--- config.mk ---
export PLATFORM = asap7
export DESIGN_NAME = encoder_8to3_ot
export DESIGN_NICKNAME = d
export VERILOG_FILES = /design/src/rtl/encoder_pkg.sv /design/src/rtl/encoder_8to3_core.sv /design/src/rtl/encoder_8to3_ot.sv
export SDC_FILE = /design/constraint.sdc
export NUM_CORES = 1
export LEC_CHECK = 0
export ABC_AREA = 1
export BUFFER_PORTS_ARGS = -buffer_cell BUFx2_ASAP7_75t_R
export CAP_MARGIN = 20
export CORE_AREA = 1 1 5.6 5.8
export CORNER = WC
export DETAILED_ROUTE_END_ITERATION = 12
export DIE_AREA = 0 0 6.6 6.8
export HOLD_SLACK_MARGIN = 15.0
export SETUP_SLACK_MARGIN = 30.0
export SYNTH_ARGS = -nofsm -noshare
export SYNTH_HDL_FRONTEND = slang
export SYNTH_SLANG_ARGS = --single-unit
--- constraint.sdc ---
# times in ps, capacitances in fF
create_clock -name clk -period 205 [get_ports clk]
set_clock_uncertainty 20 [all_clocks]
set_input_delay 10.25 -clock clk [delete_from_list [all_inputs] [get_ports clk]]
set_output_delay 10.25 -clock clk [all_outputs]
set_load 2 [all_outputs]
--- src/rtl/encoder_pkg.sv ---
// Shared constants and types for the registered 8-to-3 one-hot encoder.
package encoder_pkg;

    localparam int ENC_IN_W  = 8;
    localparam int ENC_OUT_W = 3;

    typedef logic [ENC_OUT_W-1:0] enc_idx_t;

endpackage : encoder_pkg

--- src/rtl/encoder_8to3_core.sv ---
// Combinational priority encoder: highest set bit wins, with idle/multi-hot flags.
module encoder_8to3_core
    import encoder_pkg::*;
(
    input  logic [ENC_IN_W-1:0] vec,
    output enc_idx_t            idx,
    output logic                any,
    output logic                multi
);

    // Scan from the top bit down; the first hit sets the index, any later hit marks multi-hot.
    always_comb begin
        idx   = '0;
        any   = 1'b0;
        multi = 1'b0;
        for (int i = ENC_IN_W - 1; i >= 0; i--) begin
            if (vec[i]) begin
                if (any) begin
                    multi = 1'b1;
                end else begin
                    idx = enc_idx_t'(i);
                end
                any = 1'b1;
            end
        end
    end

endmodule : encoder_8to3_core

--- src/rtl/encoder_8to3_ot.sv ---
// Registered 8-to-3 one-hot encoder; outputs are flopped so no D-to-output path exists.
module encoder_8to3_ot
    import encoder_pkg::*;
(
    input  logic clk,
    input  logic rst,
    input  logic D0,
    input  logic D1,
    input  logic D2,
    input  logic D3,
    input  logic D4,
    input  logic D5,
    input  logic D6,
    input  logic D7,
    output logic Y2,
    output logic Y1,
    output logic Y0,
    output logic V,
    output logic ERR
);

    logic [ENC_IN_W-1:0] vec;
    enc_idx_t            idx_c;
    logic                any_c;
    logic                multi_c;

    assign vec = {D7, D6, D5, D4, D3, D2, D1, D0};

    encoder_8to3_core u_core (
        .vec   (vec),
        .idx   (idx_c),
        .any   (any_c),
        .multi (multi_c)
    );

    // Output register with synchronous reset; reset discards any encoded value in flight.
    always_ff @(posedge clk) begin
        if (rst) begin
            {Y2, Y1, Y0} <= '0;
            V            <= 1'b0;
            ERR          <= 1'b0;
        end else begin
            {Y2, Y1, Y0} <= idx_c;
            V            <= any_c;
            ERR          <= multi_c;
        end
    end

endmodule : encoder_8to3_ot

Word level (Yosys, flattened, before mapping)
Index checks and enable logic that the tools add are counted.
Word-level totals
  register bits: 5
  output and inout bits: 5
  logic and storage cells: 42
  input bits: 10
Cells by class
  mux-type cells: 37
Operator list (count)
  two-way mux 3 bit: 15
  two-way mux 1 bit: 22

Longest topological paths before layout
Gate-level depths: netlist (run 1).
  depth after elaboration: 15
  depth in mapped cells: 6
  mapped depth without buffers: 6

Hierarchy
From an unflattened synthesis (run 1), not the netlist that was laid out.
Unflattened totals
  cell total of the unflattened synthesis: 49
  area, all modules: 5.788 sq um
Modules (own cells, without submodules)
  encoder_8to3_core: cells each 28, seq. area each 0.000 sq um, instances 1, area an instance 2.901 sq um
  encoder_8to3_ot: cells each 21, seq. area each 1.458 sq um, instances 1, area an instance 2.887 sq um

Worst setup path after synthesis (run 1)
No wires, ideal clock.
  path kind: input port to flip-flop
  start point: input port D5
  end point: register ERR
  path slack: -10.8 ps
  arrival: 165.8 ps
  setup time: 30.0 ps
  cell stages on the path: 6
  data required time: 155.0 ps
  path buffers: 0
  cell sequence: INVx1 > NAND3x2 > NOR2x2 > AOI21x1 > OAI21x1 > AOI21x1
Between the ends
  cells in the longest elaborated chain, start to end: 11
  elaborated cells on any way between the ends: 16
  those cells by class: mux: 16
RTL lines
  start, declared: RTL line encoder_8to3_ot.sv:12  | input logic D5,
  two-way mux 1 bit: RTL line encoder_8to3_core.sv:17  | if (vec[i]) begin
  two-way mux 1 bit: RTL line encoder_8to3_core.sv:18  | if (any) begin
  two-way mux 1 bit: RTL line encoder_8to3_core.sv:17
  two-way mux 1 bit: RTL line encoder_8to3_core.sv:18
  two-way mux 1 bit: RTL line encoder_8to3_core.sv:17
  two-way mux 1 bit: RTL line encoder_8to3_core.sv:18
  two-way mux 1 bit: RTL line encoder_8to3_core.sv:17
  two-way mux 1 bit: RTL line encoder_8to3_core.sv:18
  two-way mux 1 bit: RTL line encoder_8to3_core.sv:17
  two-way mux 1 bit: RTL line encoder_8to3_core.sv:18
  two-way mux 1 bit (*): RTL line encoder_8to3_core.sv:17
  end signal, assigned: RTL line encoder_8to3_ot.sv:45  | ERR <= multi_c;
  end, declared: RTL line encoder_8to3_ot.sv:19  | output logic ERR
Mark *: on every way between the ends. The rest lies on a longest branch, timed or not.
A chain may end at the register's enable or synchronous reset.

Worst setup path in the final report (run 1)
  start point: register V
  end point: output port V
RTL lines
  start, declared: RTL line encoder_8to3_ot.sv:18  | output logic V,
  start signal, assigned: RTL line encoder_8to3_ot.sv:44  | V <= any_c;
No word-level cell between the ends.

==> key figures, run 1 <==
Routing
  – Number of DRC markers in iteration 0: 1
  – Routed wire length: roughly 83 um
  – DRC Markers: 0
  – Via-per-instance ratio: between 3 and 4
  – Routed via count: 426
  – DR pass1 iterations: 3
  – Final ANT Viol Nets: 0
  – Routed len/inst: between 0.7 and 0.8 um

STA
  – Tcrit/Tclk final: 96.9%
  – Final Hold Vio Count: 0
  – RSZ-0062 raised after global routing: true
  – Fmax: 5.04 GHz
  – Final setup fails: 0
  – Slew margin rel.: 82.7%
  – Slew @ Worst Pin: 55.5 ps
  – Final Max Tran Viols: 0
  – Fin crit period: 199 ps

Cells and area
  – Design Area, Final: 9.17 um^2
  – Layout area overhead: 86.1%
  – Final Util: approximately 44%
  – FILL cells: between 100 and 150
  – Antenna Diode Count: 0
  – Final nets: 93
  – Layout cell share with drive strength beyond 1: 56.1%

Clock tree
  – CTS tree: done
  – Clk root buf: BUFx2
  – Deepest clock path buffer count: 2
  – CTS sink count: 5
  – CTS Buf Count: 3
  – Clk slew on worst S/H paths: roughly 18 ps
  – H-Tree Depth: 1

Worst setup path
  – Crit path kind: register to primary output
  – Crit end category: primary output
  – Max FO, Critical Path: 1
  – Critical Path Max Stage Delay: slightly above 70 ps
  – CP Launch Type: register
  – CP max stage cell: DFFHQNx1
  – Worst Path Required: 175 ps
  – Worst Path Arrival: 168 ps
  – Crit-path cells: INVx1, BUFx3

Logic synthesis
  – Synthesized area: ~4.9 um^2
  – Gate Count Post-Synth: 44
  – Synth cell types: 13
  – Avg Cell Area, Syn: 0.112 um^2
  – Yosys top cell area share: 29.6%
  – Area leader, netlist: DFFHQNx1
  – Yosys warns: 1
  – Main area contributors after synthesis: DFFHQNx1 30%, AOI21x1 12%, INVx1 12%, OAI21x1 9.5%, NAND3x2 5.9%
  – Syn_nets: 54
  – Sequential area share after synthesis: 29.6%
  – Register bit total from synthesis: 5

Global route
  – Total GRT Usage: roughly 2.9%
  – First-pass GRT wire length: 152 um
  – GR Overflow Total: 0
  – Largest net degree at the start of global routing: 6
  – Vias in the first global route: 439

Placement
  – DP Area: approximately 7.7 um^2
  – Gpl congestion: 0.468
  – Port-buffer cells: 14
  – Final HPWL DP: 74.3 um

Die
  – Starting Density: 23.7%
  – Chip Height: 6.80 um
  – IO Count: 15
  – Row count: 17
  – Die X: 6.60 um
  – Core area: 20.8 um^2
  – Die area: approximately 45 um^2

Min path
  – Min-delay worst type: input port to register
  – Min-delay src: D0
  – Hold depth: 5
  – Hold Path End: ERR

Run status
  – Status: complete, no violations

Flow run
  – Max Cap Viol: 0

Pwr
  – Pleak: 102 nW
  – Pwr dens: 7710 nW/um^2
  – Design Power: 0.0707 mW
  – VDD IR-drop max: 0.00219 V
[what timing repair did]
action | 4_1_cts | 5_1_grt
setup buffers | 2 | 0
setup endpoints to repair | 7 | 6
hold buffers | 8 | 0
endpoints found under the hold margin | 5 | 0
gates resized for setup | 10 | 3
pin swaps | 4 | 4
[cell type report]
type / instances / area, um^2 / share of cell area [%]
repair buffers: 34 / 2.95 / 32.1
multi-input cells: 25 / 2.78 / 30.4
flip-flops and latches: 5 / 1.46 / 15.9
well taps: 34 / 0.991 / 10.8
inverters: 14 / 0.700 / 7.63
clock buffers: 4 / 0.292 / 3.18
[through the flow]
| stage | hold slack, ps | std cells | setup slack (ps) | TNS [ps] |
|---|---|---|---|---|
| finish | 21.6 | 116 | 6.41 | 0 |
| global placement | 19.3 | 102 | -36.4 | -93.9 |
| global route | 21.9 | 116 | -0.834 | -1.61 |
| floorplan | -18.4 | 44 | 2.06 | 0 |
| CTS | 20.3 | 116 | 4.60 | 0 |
| detailed placement | 19.5 | 102 | -39.4 | -103 |
[worst max path at each step]
stage | from | endpoint | slack, ps | depth (start not counted)
after floorplan | D6 | ERR | 2 | 6
after global placement | D6 | ERR | -36 | 7
after detailed placement | D6 | ERR | -39 | 7
after CTS | ERR | ERR | 5 | 2
after global routing | V | V | -0.8 | 2
final | V | V | 6 | 2
[worst max-delay path: cells and delay by family (launching register included)]
family,cells,cell delay [ps]
flops,1,72
buf+inv,2,44
[cell usage in the layout (no fill, tap or decap)]
| master | netlist | layout |
|---|---|---|
| INVx1 | 13 | 12 |
| OA21x2 | 1 | 1 |
| NAND3x2 | 1 | 1 |
| BUFx12f | 0 | 1 |
| BUFx6f | 0 | 2 |
| DFFHQNx1 | 5 | 5 |
| NOR2x2 | 2 | 2 |
| NAND2x1 | 3 | 3 |
| AO21x1 | 3 | 3 |
| INVx6 | 1 | 1 |
| OAI21x1 | 4 | 4 |
| AND2x2 | 2 | 2 |
| INVx2 | 0 | 1 |
| BUFx2 | 0 | 26 |
| AND3x1 | 1 | 1 |
| NOR2x1 | 3 | 3 |
| BUFx3 | 0 | 9 |
| AOI21x1 | 5 | 5 |
[layer usage]
metal	routed length [um]	vias to the layer above	track usage, %
M7	0	-	0
M6	0	0	0
M5	3	0	1.81
M4	16	7	3.05
M3	37	18	5.47
M2	25	194	4.01
M1	-	207	-
[state kept, by name (all words and copies together) (netlist names)]
signal  cells
Y0          1
V           1
Y1          1
Y2          1
ERR         1
[power breakdown]
part | leakage (nW) | total (mW) | switching [mW] | internal, mW
clock | 3.77 | 0.0237 | 0.00856 | 0.0152
combinational | 82.6 | 0.0228 | 0.0101 | 0.0126
sequential | 15.3 | 0.0241 | 0.000355 | 0.0238
total | 102 | 0.0707 | 0.0191 | 0.0516
[synth_stat cells]
| library cell | number |
|---|---|
| AND2x2 | 2 |
| AND3x1 | 1 |
| AO21x1 | 3 |
| AOI21x1 | 5 |
| DFFHQNx1 | 5 |
| INVx1 | 13 |
| INVx6 | 1 |
| NAND2x1 | 3 |
| NAND3x2 | 1 |
| NOR2x1 | 3 |
| NOR2x2 | 2 |
| OA21x2 | 1 |
| OAI21x1 | 4 |
[kinds of logic after synthesis]
| kind of cell | count (synthesis) | share of synthesized area, % |
|---|---|---|
| buffers and inverters | 14 | 13.9 |
| flip-flops | 5 | 29.6 |
| AND/OR/NAND/NOR | 12 | 27.8 |
| AO/OA/AOI/OAI | 13 | 28.7 |
Note: power is estimated with default switching activity, not from simulation.
==> run 2, diff against run 1 <==
--- a/config.mk
+++ b/config.mk
@@ -13,6 +13,7 @@
 export DETAILED_ROUTE_END_ITERATION = 12
 export DIE_AREA = 0 0 6.6 6.8
 export HOLD_SLACK_MARGIN = 15.0
+export RECOVER_POWER = 100
 export SETUP_SLACK_MARGIN = 30.0
 export SYNTH_ARGS = -nofsm -noshare
 export SYNTH_HDL_FRONTEND = slang
==> run 2 against run 1 <==
Worst hold slack worse by 3.7 ps. Sequential share of layout area increased by 0.23 points. Flip-flop and latch count stayed put. Sequential power about the same. Critical path depth unchanged. Global-route usage did not move. Utilization fell by 0.63 points.
==> key figures, run 2 (synthesis results as in run 1) <==
STA
  – Slew margin rel.: a little under three quarters
  – Fin crit period: 199 ps
  – Tcrit/Tclk final: 97.0%
  – Final setup fails: 0
  – Fmax: 5.03 GHz
  – Setup_tns: 0 ps
  – Final Hold Vio Count: 0
  – Slew @ Worst Pin: 93.0 ps
  – RSZ-0062 raised after global routing: true
  – Final Max Tran Viols: 0

Die
  – Starting Density: 23.7%
  – Core area: 20.8 um^2
  – Die X: 6.60 um
  – Die area: 44.9 um^2
  – IO Count: 15
  – Row count: 17
  – Chip Height: 6.80 um

Cells and area
  – Register area: 1.46 um^2
  – FILL cells: 123
  – Multi-input combinational cell area: roughly 2.7 um^2
  – Most common cell after layout, fill and taps aside: BUFx2
  – Layout Cells excl Fill: ~120
  – Layout area overhead: 83.4%
  – Layout cell share with drive strength beyond 1: 54.9%
  – Most frequent cells in the layout: 26 x BUFx2, 12 x INVx1, 9 x BUFx3
  – Final nets: 93
  – Antenna Diode Count: 0

Clock tree
  – CTS sink count: 5
  – H-Tree Depth: 1
  – Deepest clock path buffer count: 2
  – CTS tree: done
  – CTS Buf Count: 3
  – Clk slew on worst S/H paths: about 18 ps
  – Clk root buf: BUFx2

Pwr
  – Internal power: slightly above 0.05 mW
  – Combinational power share: between 30% and 40%
  – Clock power share: 33.8%
  – Pwr dens: 7790 nW/um^2
  – Sequential share of power: 34.3%
  – Switch Pwr: 0.0188 mW
  – Switching Fraction: a little over a quarter
  – VDD IR-drop max: 0.00220 V
  – Pleak: 101 nW

Worst setup path
  – CP max stage cell: DFFHQNx1
  – CP Launch Type: register
  – Critical Path Max Stage Delay: 72 ps
  – Cell family with most CP delay: flip-flops
  – Setup crit end: V
  – Crit end category: primary output
  – Crit-path cells: INVx1, BUFx3
  – CP startpoint: V
  – Worst Path Arrival: between 150 and 200 ps
  – CP Buf/Inv Count: 2
  – Max FO, Critical Path: 1
  – Worst Path Required: 175 ps
  – Crit path kind: register to primary output
  – Crit. path cell count: 2

Run status
  – Status: complete, no violations

Routing
  – Number of DRC markers in iteration 0: 0
  – Routed wl M3: 38 um
  – DRC Markers: 0
  – Routed via count: 440
  – Final ANT Viol Nets: 0
  – WL M2: 25 um
  – DR pass1 iterations: 1
  – Via-per-instance ratio: 3.79
  – Routed wire length: 84 um
  – DR WL M4: 16 um
  – Routed len/inst: about 0.72 um

Global route
  – Vias in the first global route: 439
  – Total GRT Usage: 2.87%
  – Largest net degree at the start of global routing: 6
  – First-pass GRT wire length: 152 um
  – GR Overflow Total: 0

Placement
  – Placed Cells: just over 100
  – Final HPWL DP: 74.3 um
  – Gpl congestion: 0.468
  – Port-buffer cells: 14

Flow run
  – Max Cap Viol: 0

Min path
  – Min-delay src: D7
  – Min-delay worst type: input port to register
==> run 2: power by group through the flow <==
stage	Clock, mW	Sequential (mW)	Combinational (mW)
after floorplan	0	0.0246	0.00952
after global placement	0	0.0246	0.0183
after detailed placement	0	0.0246	0.0184
after CTS	0.0242	0.0241	0.0224
after global routing	0.0255	0.0241	0.0235
final	0.0238	0.0241	0.0225
==> run 2: how the worst min path moves through the flow <==
stage                     endpoint  cells past startpoint
after floorplan                ERR                      1
after global placement         ERR                      2
after detailed placement       ERR                      2
after CTS                      ERR                      5
after global routing            Y1                      5
final                           Y1                      5
==> run 2: metrics by stage <==
step / total power [mW] / hold WS, ps / area (um^2) / util, % / worst slack, ps
CTS: 0.0707 / 20.3 / 9.01 / 43.3 / 4.60
finish: 0.0704 / 17.9 / 9.04 / 43.4 / 6.16
floorplan: 0.0342 / -18.4 / 4.94 / - / 2.06
global route: 0.0731 / 18.8 / 9.04 / 43.4 / -0.834
global placement: 0.0429 / 19.3 / 7.71 / 37.0 / -36.4
detailed placement: 0.0431 / 19.5 / 7.71 / 37.0 / -39.4
==> run 2: repair_timing <==
action	CTS	global route
gates resized for setup	10	3
hold buffers	8	0
setup buffers	2	0
hold endpoints to repair	5	0
pin swaps	4	4
endpoints found under the setup margin	7	6
==> run 2: layout make-up <==
cell class                 count  share of cell area, %
timing repair buffer          34                   32.6
multi-input combinational     25                   29.4
sequential                     5                   16.1
tap                           34                   11.0
inverter                      14                   7.74
clock buffer                   4                   3.23
==> run 2: worst min-delay path, cell delays in order <==
cell and delay [ps]:
BUFx6f 20, NOR2x2 16, BUFx6f 25, BUFx2 24, AOI21x1 12
==> run 2: metal layers <==
metal / part of all wire (%) / track usage, % / vias up
M6: 0 / 0 / 0
M2: 30 / 4.01 / 205
M1: - / - / 208
M7: 0 / 0 / -
M4: 19 / 3.05 / 8
M5: 4.8 / 1.81 / 0
M3: 45 / 5.47 / 19
==> run 3, diff against run 2 <==
--- a/config.mk
+++ b/config.mk
@@ -12,9 +12,9 @@
 export CORNER = WC
 export DETAILED_ROUTE_END_ITERATION = 12
 export DIE_AREA = 0 0 6.6 6.8
-export HOLD_SLACK_MARGIN = 15.0
+export HOLD_SLACK_MARGIN = 12.0
 export RECOVER_POWER = 100
-export SETUP_SLACK_MARGIN = 30.0
+export SETUP_SLACK_MARGIN = 20.0
 export SYNTH_ARGS = -nofsm -noshare
 export SYNTH_HDL_FRONTEND = slang
 export SYNTH_SLANG_ARGS = --single-unit
==> run 3 against run 2 <==
Worst hold slack better by 3.1 ps. Combinational power shrank 6%. Sequential power about the same. Global-route usage shrank 0.17 points. Worst setup slack better by 0.24 ps. Clock power is essentially flat. Non-clock buffer count is the same. Wire length fell by 3.6%. Critical path depth unchanged. Cell area decreased by 2.9%. First-iteration DRC count rose by 1. Largest cell class is now multi-input combinational cells. Largest power group unchanged.
==> key figures, run 3 (synthesis results as in run 1) <==
Placement
  – Gpl congestion: 0.468
  – Placed Cells: between 100 and 150
  – Dpl ws: -39.4 ps
  – DP Area: ~7.7 um^2
  – Final HPWL DP: 74.3 um
  – Port-buffer cells: 14

Die
  – Die X: about 6.6 um
  – Row count: 17
  – Starting Density: 23.7%
  – Die area: approximately 45 um^2
  – Core area: roughly 21 um^2
  – IO Count: 15
  – Chip Height: approximately 6.8 um

STA
  – RSZ-0062 raised after global routing: true
  – Final Max Tran Viols: 0
  – Tcrit/Tclk final: 96.9%
  – Fin crit period: roughly 200 ps
  – Final Hold Vio Count: 0
  – Final setup fails: 0
  – Slew margin rel.: 84.9%
  – Worst setup margin: 6.40 ps
  – Fmax: 5.04 GHz
  – Slew @ Worst Pin: about 48 ps

Pwr
  – Pwr dens: 7870 nW/um^2
  – Pleak: a little over 90 nW
  – VDD IR-drop max: 0.00218 V

Routing
  – WL M2: 25 um
  – Final ANT Viol Nets: 0
  – DR WL M4: around 16 um
  – Routed wire length: 81 um
  – Routed via count: 429
  – Routed len/inst: around 0.7 um
  – DR pass1 iterations: 3
  – Number of DRC markers in iteration 0: 1
  – DRC Markers: 0
  – Routed wl M3: about 35 um
  – Via-per-instance ratio: 3.70

Run status
  – Status: complete, no violations

Worst setup path
  – Critical Path Max Stage Delay: 72 ps
  – CP startpoint: V
  – Crit. path cell count: 2
  – Cell family with most CP delay: flip-flops
  – Crit-path cells: INVx1, BUFx3
  – Worst Path Required: 175 ps
  – Crit end category: primary output
  – CP Launch Type: register
  – Worst Path Arrival: approximately 170 ps
  – Crit path kind: register to primary output
  – CP Buf/Inv Count: 2
  – CP max stage cell: DFFHQNx1
  – Max FO, Critical Path: 1
  – Setup crit end: V

Cells and area
  – Layout area overhead: 78.1%
  – Design Area, Final: 8.78 um^2
  – Most common cell after layout, fill and taps aside: BUFx2
  – Antenna Diode Count: 0
  – Final nets: 93
  – Layout cell share with drive strength beyond 1: 54.9%
  – Most frequent cells in the layout: 29 x BUFx2, 12 x INVx1, 9 x BUFx3
  – Final Util: 42.2%
  – Layout Cells excl Fill: roughly 120

Flow run
  – Max Cap Viol: 0

Clock tree
  – CTS Buf Count: 3
  – Clk slew on worst S/H paths: approximately 18 ps
  – H-Tree Depth: 1
  – Clk root buf: BUFx2
  – CTS tree: done
  – Deepest clock path buffer count: 2
  – CTS sink count: 5

Global route
  – Total GRT Usage: 2.70%
  – Largest net degree at the start of global routing: 6
  – GR Overflow Total: 0
  – Vias in the first global route: around 420
  – First-pass GRT wire length: 143 um

Min path
  – Min-delay worst type: input port to register
-- run 3: area by class of cell --
class / count / area (um^2)
clock buffer: 4 / 0.292
fill: 122 / 12.0
inverter: 14 / 0.700
multi-input combinational: 25 / 2.73
sequential: 5 / 1.46
tap: 34 / 0.991
timing repair buffer: 34 / 2.61
-- run 3: per-layer routing --
metal / part of all wire [%] / GRT usage (%)
M7: 0 / 0
M6: 0 / 0
M5: 3.7 / 1.81
M4: 20 / 3.05
M3: 43 / 4.87
M2: 31 / 3.84
-- run 3: repair_timing --
action	CTS	global route
endpoints found under the hold margin	5	1
setup endpoints to repair	5	6
pin swaps	0	4
resized for setup	5	2
setup buffers	0	2
hold buffers	7	1
-- run 3: worst min path at each step --
stage / cells after the start / slack, ps / from / endpoint
3_3_place_gp: 2 / 19 / rst / ERR
5_1_grt: 5 / 21 / D0 / ERR
3_5_place_dp: 2 / 19 / rst / ERR
2_1_floorplan: 1 / -18 / rst / ERR
4_1_cts: 4 / 13 / D7 / Y1
6_report: 5 / 21 / D0 / ERR
-- run 3: report_power, final --
| part | switching [mW] | internal (mW) |
|---|---|---|
| registers | 0.000355 | 0.0238 |
| logic | 0.00996 | 0.0112 |
| clock network | 0.00856 | 0.0152 |
| total | 0.0189 | 0.0501 |
-- run 3: metrics by stage --
step           total power [mW]  TNS (ps)  hold slack (ps)
6_report                 0.0691         0             21.0
3_3_place_gp             0.0429     -93.9             19.3
3_5_place_dp             0.0431      -103             19.5
2_1_floorplan            0.0342         0            -18.4
5_1_grt                  0.0719     -1.61             21.3
4_1_cts                  0.0691         0             12.6
